==> src/rtl/fir_mac_sequencer.sv <==
// ============================================================================
// Module   : fir_mac_sequencer
// Purpose  : Time-multiplexed FIR tap sequencer/accumulator around one shared
//            combinational signed multiplier.
// Revision : 1.0 - initial release
// ============================================================================
`default_nettype none

module fir_mac_sequencer #(
  parameter int M     = 16,
  parameter int N     = 32,
  parameter int TAPS  = 8,
  parameter int ACC_W = N + $clog2(TAPS)
) (
  input  logic                    clk,
  input  logic                    rst,
  input  logic                    in_valid,
  output logic                    in_ready,
  input  logic signed [M-1:0]     in_data,
  input  logic                    coef_we,
  input  logic [$clog2(TAPS)-1:0] coef_addr,
  input  logic signed [M-1:0]     coef_data,
  output logic signed [M-1:0]     mul_a,
  output logic signed [M-1:0]     mul_b,
  input  logic signed [N-1:0]     mul_res,
  output logic                    out_valid,
  input  logic                    out_ready,
  output logic signed [ACC_W-1:0] out_data
);

  localparam int c_AW = $clog2(TAPS);

  typedef enum logic [1:0] {
    IDLE = 2'd0,
    RUN  = 2'd1,
    DONE = 2'd2
  } state_t;

  state_t r_state, w_next;

  logic signed [M-1:0]     r_hist [TAPS];
  logic signed [M-1:0]     r_coef [TAPS];
  logic [c_AW-1:0]         r_wptr, r_base, r_k, w_idx;
  logic signed [ACC_W-1:0] r_acc, r_out_data, w_prod, w_sum;
  logic                    w_last;

  // Tap k pairs with x[n-k]; the pointer arithmetic wraps at TAPS for free.
  assign w_idx    = r_base - r_k;
  assign w_last   = (r_k == c_AW'(TAPS - 1));
  assign w_prod   = ACC_W'(mul_res);
  assign w_sum    = r_acc + w_prod;
  assign out_data = r_out_data;

  always_ff @(posedge clk) begin
    if (rst) r_state <= IDLE;
    else     r_state <= w_next;
  end

  always_comb begin
    w_next    = r_state;
    in_ready  = 1'b0;
    out_valid = 1'b0;
    mul_a     = '0;
    mul_b     = '0;
    case (r_state)
      IDLE: begin
        in_ready = 1'b1;
        if (in_valid) w_next = RUN;
      end
      RUN: begin
        mul_a = r_hist[w_idx];
        mul_b = r_coef[r_k];
        if (w_last) w_next = DONE;
      end
      DONE: begin
        out_valid = 1'b1;
        if (out_ready) w_next = IDLE;
      end
      default: w_next = IDLE;
    endcase
  end

  always_ff @(posedge clk) begin
    if (rst) begin
      for (int i = 0; i < TAPS; i++) begin
        r_hist[i] <= '0;
        r_coef[i] <= '0;
      end
      r_wptr     <= '0;
      r_base     <= '0;
      r_k        <= '0;
      r_acc      <= '0;
      r_out_data <= '0;
    end else begin
      case (r_state)
        IDLE: begin
          // A same-edge coefficient write lands before the first RUN read.
          if (coef_we) r_coef[coef_addr] <= coef_data;
          if (in_valid) begin
            r_hist[r_wptr] <= in_data;
            r_base         <= r_wptr;
            r_wptr         <= r_wptr + 1'b1;
            r_acc          <= '0;
            r_k            <= '0;
          end
        end
        RUN: begin
          r_acc <= w_sum;
          r_k   <= r_k + 1'b1;
          if (w_last) r_out_data <= w_sum;
        end
        default: ;
      endcase
    end
  end

endmodule

`default_nettype wire

==> config.mk <==
export PLATFORM = asap7
export DESIGN_NAME = fir_mac_sequencer
export DESIGN_NICKNAME = d
export VERILOG_FILES = /design/src/rtl/fir_mac_sequencer.sv
export SDC_FILE = /design/constraint.sdc
export NUM_CORES = 1
export LEC_CHECK = 0
export ABC_CLOCK_PERIOD_IN_PS = 490
export BUFFER_PORTS_ARGS = -buffer_cell BUFx2_ASAP7_75t_R
export CORE_MARGIN = 1
export CORE_UTILIZATION = 45
export CORNER = BC
export DETAILED_ROUTE_END_ITERATION = 6
export PLACE_DENSITY_LB_ADDON = 0.15
export SLEW_MARGIN = 40
export SYNTH_ARGS = -nofsm -noshare
export SYNTH_HDL_FRONTEND = slang
export SYNTH_SLANG_ARGS = --single-unit
==> constraint.sdc <==
# times in ps, capacitances in fF
create_clock -name clk -period 490 [get_ports clk]
set_clock_uncertainty 20 [all_clocks]
set_input_delay 24.5 -clock clk [delete_from_list [all_inputs] [get_ports clk]]
set_output_delay 24.5 -clock clk [all_outputs]
set_load 10 [all_outputs]
* Yosys cells after proc, flatten, opt, wreduce, memory -nomap -nowiden *
Memory sizes are Yosys's and may differ from the RTL's. A register that Yosys moved wholly into a read port is not among the register bits.
Index checks and enable logic that the tools add are counted.

storage, ports and cells
  memories = 2
  logic and storage cells = 56
  bits in registers = 81
  bits of input ports = 72
  output and inout port bits = 69
  memory bits (writable) = 256

cells by class
  equal/unequal tests = 6
  reduce and logical (&&, ||, !) cells = 8
  add/sub/neg operators = 4
  multiplexer cells = 30

memories
  name    depth  width  rd ports  clocked after Yosys merged registers in  wr ports  line  source
  r_coef  8      16     1         1                                        8         42    logic signed [M-1:0] r_coef [TAPS];
  r_hist  8      16     1         0                                        8         41    logic signed [M-1:0] r_hist [TAPS];

operators by type and width
  operator                                                                number
  35-bit case mux with 2 select lines                                     1
  16-bit two-way mux                                                      4
  35-bit by 32-bit adder with 35-bit output                               1
  35-bit two-way mux                                                      1
  16-bit OR reduction                                                     2
  3-bit two-way mux                                                       5
  1-bit two-way mux                                                       14
  3-bit by 1-bit adder with 3-bit output (second input constant)          2
  2-bit two-way mux                                                       3
  2-bit inequality test (second input constant)                           3
  2-bit case mux with 3 select lines                                      1
  3-bit case mux with 2 select lines                                      1
  2-bit AND reduction                                                     3
  3-bit equality test (second input constant)                             1
  3-bit AND reduction                                                     1
  3-bit subtractor                                                        1
  2-bit by 1-bit equality test with 1-bit output (second input constant)  1
  2-bit equality test (second input constant)                             1
  2-bit logical NOT                                                       1
  2-bit nonzero test                                                      1

* Longest topological paths before layout *
Gate-level depths: netlist of the first run.

  depth after elaboration = 6
  mapped depth = 12
  depth with buffers taken out = 12

* Worst setup path after synthesis of the first run *
No wires, ideal clock.

  path type = flip-flop to flip-flop
  start point = register r_acc[0]
  end point = register r_out_data[26], in the netlist out_data[26]
  library setup time = 10.1 ps
  path slack = 173.5 ps
  buffers on the path = 0
  data arrival time = 286.4 ps
  required time = 459.9 ps
  cell stages (with the launch flop) = 13
  period minus slack after synthesis = 316.5 ps
  cell sequence = DFFHQNx1 INVx1 AND2x2 FAx1 INVx1 OA211x2 OA31x2 OA21x2 OA31x2 OA211x2 OR3x1 AO21x1 OA211x2

on the way
  longest elaborated chain between the ends = 1

RTL lines
  item                                       line  source
  start, declared                            44    logic signed [ACC_W-1:0] r_acc, r_out_data, w_prod, w_sum;
  start signal, assigned                     108   r_acc <= w_sum;
  35-bit by 32-bit adder with 35-bit output  51    assign w_sum = r_acc + w_prod;
  end signal, assigned                       110   if (w_last) r_out_data <= w_sum;
  end, declared                              44

No other way between the ends.
A chain may end at the register's enable or synchronous reset.

* Final worst setup path of the first run *
  start point = register r_k[0]
  end point = output mul_a[14]

on the way
  longest elaborated chain between the ends = 3

RTL lines
  item                    line  source
  start, declared         43    logic [c_AW-1:0] r_wptr, r_base, r_k, w_idx;
  start signal, assigned  109   r_k <= r_k + 1'b1;
  3-bit subtractor        48    assign w_idx = r_base - r_k;
  memory read 8 x 16 bit  --
  16-bit two-way mux      65    case (r_state)
  end, declared           23    output logic signed [M-1:0] mul_a,

No other way between the ends.

==> flow_metrics.py, run 1 <==
metrics = {
    "global_route": {
        "grt_pass1_vias": 18800,
        "grt_pass1_wl_um": 9820,
        "track_usage_pct": 10.5,
        "grt_max_degree": 103,
        "gr-total-overflow": 0,
    },
    "die": {
        "start_util_pct": 45.5,
        "core_area_um2": 608,
        "io_pins": 141,
        "rows": 91,
        "die_x_um": 26.8,
        "dieHeight_um": 26.8,
        "die_area_um2": 718,
    },
    "flow_run": {
        "maxCapViolations": 0,
    },
    "route": {
        "drt_wl_total_um": 6350,
        "drt-m2-wl_um": 2680,
        "drc": 0,
        "vias": 20700,
        "routedWlPerCell_um": 2.30,
        "drt_iter0_markers": 397,
        "first_pass_iters": 4,
        "m3_length_um": 3050,
        "final_antenna_net_count": 0,
        "wl_m4_um": 460,
        "viasPerCell": 7.50,
    },
    "cells_and_area": {
        "final_cell_mix": "408 x BUFx2, 339 x DFFHQNx1, 322 x INVx1",
        "final_common_cell": "BUFx2",
        "drive_gt1_share_pct": 40.4,
        "area_delta_synth_final_pct": 13.1,
        "final_cells": 2762,
        "diodes": 0,
        "n_fill_cell": 3249,
        "layout.nets": 2640,
    },
    "timing": {
        "hold_viol_final": 0,
        "slew_headroom_pct": 32.1,
        "setup_viol": 0,
        "tightest_slew_ps": 217,
        "maxSlewViolCount": 0,
        "fin_crit_sh_pct": 90.9,
        "rsz0062_at_grt": "false",
        "post-route-min-period_ps": 446,
        "max_freq_ghz": 2.24,
        "setup_tns_ps": 0,
    },
    "synth": {
        "synth_nets": 2339,
        "yosysUniqueCellTypes": 47,
        "async_reset_ff_share_pct": 0,
        "synth_seq_cells": 340,
        "yosys_warnings": 1,
        "synth_cells": 2265,
        "synth_comb_area_leader": "compound AO/OA/AOI/OAI gates",
        "synth_seq_area_share_pct": 35.9,
        "synth-simple-area-share_pct": 19.2,
        "avgSynthCellArea_um2": 0.122,
        "yosys.area_share.xor_xnor_pct": 4.28,
        "synthesis.area_um2": 276,
        "synthAdderAreaFrac_pct": 0.765,
        "ys.flop_type": "DFFHQNx1",
        "synth-compound-area-share_pct": 30.5,
    },
    "cts": {
        "cts_setup_buffers": 0,
        "htreeDepth": 1,
        "cts_root_buf": "BUFx8",
        "cts_buffers": 20,
        "clock_sinks": 340,
        "cts.clk_slew.worst_paths_ps": 16,
        "clk_latency_ps": 71,
        "cts_tree": "built",
        "clock_tree.buffer_depth": 3,
    },
    "worst_hold_path": {
        "hold_path_class": "primary input to flop",
    },
    "setup_path": {
        "cp_slowest_cell": "INVx1",
        "cp.required_ps": 446,
        "worstPathArrival_ps": 401,
        "worstPathMaxFanout": 32,
        "startpoint_type": "flop",
        "crit_chain": "INVx1 -> NAND2x1 -> FAx1 -> INVx1 -> OA211x2 -> OR3x1 -> OA211x2 -> BUFx2",
        "cp-end-kind": "output port",
        "slowest_delay_ps": 61,
        "crit_type": "flop to output port",
    },
    "place": {
        "place.gp.congestion": 0.600,
        "dp_hpwl_um": 3990,
        "dp.cells": 2447,
        "numPortBuffers": 140,
    },
    "power_and_ir_drop": {
        "ir_worst_vdd_mv": 3.42,
        "p_leak_nw": 220,
        "power_density_nw_per_um2": 8110,
    },
    "status": {
        "status": "completed",
    },
}
==> registers in the layout (all words and copies together) (netlist names), named ones only <==
signal    flops
r_coef      128
r_hist      128
out_data     35
r_acc        35
r_base        3
r_k           3
r_wptr        3
r_state       2
==> worst max-delay path: cells and delay by family (launching register included) <==
kind | cells | cell delay [ps]
AND/OR/NAND/NOR | 2 | 37
buffers and inverters | 3 | 106
AO/OA/AOI/OAI | 2 | 86
flip-flops | 1 | 54
adder cells (fa/ha/maj) | 1 | 39
==> final cells by class <==
cell class,count,area (um2),share of cell area [%]
clock buffer,26,7.14,2.28
timing repair buffer,441,34.1,10.9
clock inverter,10,1.66,0.531
sequential,340,99.2,31.7
multi-input combinational,1437,151,48.3
inverter,326,14.3,4.58
tap,182,5.31,1.70
==> through the flow <==
step           utilization (%)  instance area, um2  power [mW]  hold slack (ps)  setup WS [ps]
2_1_floorplan                -                 276        1.60             7.10            173
3_3_place_gp              46.4                 282        1.68             16.9            124
3_5_place_dp              46.5                 283        1.68             16.8            120
4_1_cts                   51.1                 311        2.55            0.118           42.6
5_1_grt                   51.5                 313        2.60            0.556           28.2
6_report                  51.5                 313        2.54             2.09           44.4
==> power by group <==
part | leakage [nW] | internal (mW) | switching [mW]
Clock | 7.96 | 0.428 | 0.408
Sequential | 56.0 | 1.09 | 0.0330
Combinational | 156 | 0.278 | 0.296
==> metal layers <==
layer  up-vias  part of all wire, %  track usage [%]
M1        8269                    -                -
M2       11400                   42             26.1
M3         912                   48             21.3
M4         107                  7.2             1.72
M5           0                  2.4             1.67
M6           0                    0                0
M7           -                    0                0
==> synthesized netlist by cell type, types with 48 or more instances <==
master | number | area share (%)
INVx1 | 322 | 5.1
XNOR2x2 | 48 | 2.8
DFFHQNx1 | 340 | 36
AND3x1 | 54 | 1.7
BUFx2 | 154 | 4.1
NAND2x1 | 148 | 4.7
OR3x1 | 205 | 6.5
OA21x2 | 163 | 6.0
AND2x2 | 90 | 2.8
OAI21x1 | 158 | 6.7
OA211x2 | 165 | 7.0
AO21x1 | 177 | 5.6
==> logic make-up (layout without fill, tap and decap cells) <==
group / count (synthesis) / after routing
compound gates: 758 / 758
xor+xnor: 73 / 73
fa+ha+maj: 15 / 15
buf+inv: 488 / 803
flops: 340 / 340
simple gates: 591 / 591
==> path summary, 6_finish.rpt <==
kind         slack, ps                   start  cells past startpoint                          to
min reg2reg         17  r_acc[34]$_SDFFE_PP0P_                      1      r_acc[34]$_SDFFE_PP0P_
min                  2            coef_addr[0]                      4  r_coef[7][0]$_SDFFCE_PN0P_
max reg2reg        157   r_acc[0]$_SDFFE_PP0P_                     12   out_data[26]$_SDFFE_PP0P_
max                 44     r_k[0]$_SDFFE_PP0P_                      8                   mul_a[14]
==> timing repair <==
| action | CTS | global route |
|---|---|---|
| gates resized for setup | 0 | 0 |
| endpoints found under the hold margin | 323 | 20 |
| hold buffers | 261 | 6 |
Note: power is estimated with default switching activity, not from simulation.
==> inputs of run 2 (changes only) <==
Settings changed: ABC_AREA set to 1.
==> run 2 against run 1 <==
Compared with the run above:
- sequential power hardly changed
- core utilization is 0.13 points higher
- global-route usage is 0.66 points higher
- combinational power is 7.3% lower
- count of clock-buffer cells in the layout is 2 higher
- first-iteration DRC count is 5.5% lower
- setup slack better by 15 ps
- wire length is 0.96% higher
- worst hold slack worse by 0.82 ps
- via count is 2.6% lower
- critical path type unchanged
- highest routed layer unchanged
==> flow_metrics.py, run 2 <==
metrics = {
    "die": {
        "die_x_um": 26.0,
        "dieHeight_um": 26.0,
        "rows": 88,
        "start_util_pct": 45.6,
        "die_area_um2": 676,
        "core_area_um2": 568,
        "io_pins": 141,
    },
    "global_route": {
        "track_usage_pct": 11.1,
        "grt.busiest_layer": "M2",
        "grt_pass1_wl_um": 9730,
        "gr-total-overflow": 0,
        "m4_usage_pct": 2.06,
        "grt_max_degree": 65,
        "grt_pass1_vias": 18300,
        "m3_usage_pct": 23.8,
        "use_m2_pct": 26.4,
    },
    "timing": {
        "max_freq_ghz": 2.32,
        "slew_headroom_pct": 42.8,
        "maxSlewViolCount": 0,
        "rsz0062_at_grt": "false",
        "tightest_slew_ps": 183,
        "post-route-min-period_ps": 431,
        "setup_tns_ps": 0,
        "fin_crit_sh_pct": 87.9,
        "setup_viol": 0,
        "hold_viol_final": 0,
    },
    "synth": {
        "ys.flop_type": "DFFHQNx1",
        "synthesis.area_um2": 259,
        "synthAdderAreaFrac_pct": 0.563,
        "yosysTopAreaCell": "DFFHQNx1",
        "synth_cells": 2167,
        "yosys_warnings": 1,
        "async_reset_ff_share_pct": 0,
        "yosysTopAreaCellShare_pct": 38.3,
        "synthTopCellsByCount": "429 x INVx1, 367 x AO21x1, 340 x DFFHQNx1, 233 x AO32x1, 139 x AOI21x1",
        "synthTopCellsByArea": "DFFHQNx1 38%, AO21x1 12%, AO32x1 10%, INVx1 7.2%, AOI21x1 6.3%",
        "synth-simple-area-share_pct": 10.1,
        "synth_nets": 2241,
        "yosysMostFrequentCell": "INVx1",
        "yosysUniqueCellTypes": 35,
        "synth_seq_area_share_pct": 38.3,
        "synth-compound-area-share_pct": 35.9,
        "synth_seq_cells": 340,
        "avgSynthCellArea_um2": 0.120,
        "yosys.area_share.xor_xnor_pct": 3.61,
        "synth_comb_area_leader": "compound AO/OA/AOI/OAI gates",
    },
    "cells_and_area": {
        "multi_input_area_um2": 130,
        "final_cell_mix": "429 x INVx1, 376 x BUFx2, 367 x AO21x1",
        "largestRegisters": "r_coef x128, r_hist x128",
        "diodes": 0,
        "seqCellArea_um2": 99.1,
        "drive_gt1_share_pct": 25.7,
        "n_fill_cell": 3027,
        "area_delta_synth_final_pct": 13.2,
        "layout.nets": 2522,
        "final_cells": 2638,
        "final_common_cell": "INVx1",
    },
    "route": {
        "final_antenna_net_count": 0,
        "first_pass_iters": 6,
        "drt_iter0_markers": 375,
        "routedWlPerCell_um": 2.43,
        "viasPerCell": 7.65,
        "m3_length_um": 3220,
        "drt-m2-wl_um": 2520,
        "vias": 20200,
        "drc": 0,
        "wl_m4_um": 558,
        "drt_wl_total_um": 6410,
    },
    "setup_path": {
        "crit_family": "buffers and inverters",
        "cp-end-kind": "output port",
        "slowest_delay_ps": 60,
        "worstPathArrival_ps": 386,
        "cp_slowest_cell": "INVx1",
        "crit_chain": "INVx1 -> NAND2x1 -> FAx1 -> XOR2x2 -> XOR2x2 -> INVx1 -> AO21x1 -> AOI21x1 -> BUFx2",
        "cp.required_ps": 446,
        "startpoint_type": "flop",
        "crit_type": "flop to output port",
        "worstPathMaxFanout": 17,
        "crit_buf_inv": 3,
    },
    "place": {
        "dp.cells": 2360,
        "place.gp.congestion": 0.552,
        "numPortBuffers": 140,
        "dp_hpwl_um": 3940,
    },
    "status": {
        "status": "completed",
    },
    "cts": {
        "clk_latency_ps": 72,
        "cts_tree": "built",
        "cts_setup_buffers": 0,
        "htreeDepth": 1,
        "hold_buffers": 232,
        "cts_root_buf": "BUFx8",
        "clock_sinks": 340,
        "cts_resized": 0,
        "clock_tree.buffer_depth": 3,
        "cts.clk_slew.worst_paths_ps": 17,
        "cts_buffers": 20,
    },
    "power_and_ir_drop": {
        "sw_frac_of_total_pct": 29.4,
        "power_density_nw_per_um2": 8540,
        "combinationalPowerShare_pct": 21.2,
        "switching_power_mw": 0.737,
        "clockPowerShare_pct": 35.0,
        "internal_power_mw": 1.77,
        "seqPwrFrac_pct": 43.8,
        "power_mw": 2.51,
        "ir_worst_vdd_mv": 3.15,
        "p_leak_nw": 184,
    },
    "worst_hold_path": {
        "hold_path_class": "primary input to flop",
    },
    "flow_run": {
        "maxCapViolations": 0,
    },
}
## run 2: final timing paths
| kind | start | endpoint | slack (ps) | cells after the start |
|---|---|---|---|---|
| worst max-delay path | r_k[0]$_SDFFE_PP0P_ | mul_a[7] | 59 | 9 |
| worst min-delay path | in_data[12] | r_hist[2][12]$_SDFFCE_PN0P_ | 1 | 6 |
| worst max register to register | r_state[1]$_SDFFE_PP0P_ | out_data[9]$_SDFFE_PP0P_ | 110 | 8 |
| worst min register to register | r_hist[6][2]$_SDFFCE_PN0P_ | r_hist[6][2]$_SDFFCE_PN0P_ | 23 | 2 |
## run 2: area by class of cell
cell class | instances | area share [%]
clock buffer | 28 | 2.69
clock inverter | 8 | 0.507
inverter | 439 | 6.60
multi-input combinational | 1247 | 44.3
sequential | 340 | 33.8
tap | 176 | 1.75
timing repair buffer | 400 | 10.4
## run 2: worst min-delay path, delay by kind of cell
family,cells,cell delay (ps)
AOI/OAI and AO/OA,1,18
buffers and inverters,5,65
## run 2: power by group through the flow
stage | Combinational [mW] | Sequential [mW] | Clock [mW]
finish | 0.532 | 1.10 | 0.877
global route | 0.553 | 1.10 | 0.915
CTS | 0.525 | 1.10 | 0.885
detailed placement | 0.485 | 1.13 | 0
global placement | 0.483 | 1.13 | 0
floorplan | 0.412 | 1.13 | 0
## run 2: logic make-up (layout without fill, tap and decap cells)
family          after synthesis  in the layout
simple gates                289            289
compound gates              890            890
buf+inv                     580            875
fa+ha+maj                    10             10
xor+xnor                     58             58
flops                       340            340
## run 2: per-layer routing
layer  vias up  share of wire [%]
M1        7912                  -
M2       11100                 39
M3        1075                 50
M4         117                8.7
M5           0                1.7
M6           0                  0
M7           -                  0
## run 2: through the flow
| stage | util (%) | worst slack (ps) | hold slack, ps | cell area (um2) |
|---|---|---|---|---|
| after floorplan | - | 172 | 8.88 | 259 |
| after global placement | 46.7 | 121 | 22.7 | 265 |
| after detailed placement | 46.7 | 119 | 23.0 | 266 |
| after CTS | 51.3 | 52.6 | 0.144 | 292 |
| after global routing | 51.6 | 45.1 | 0.214 | 293 |
| final | 51.6 | 59.2 | 1.27 | 293 |
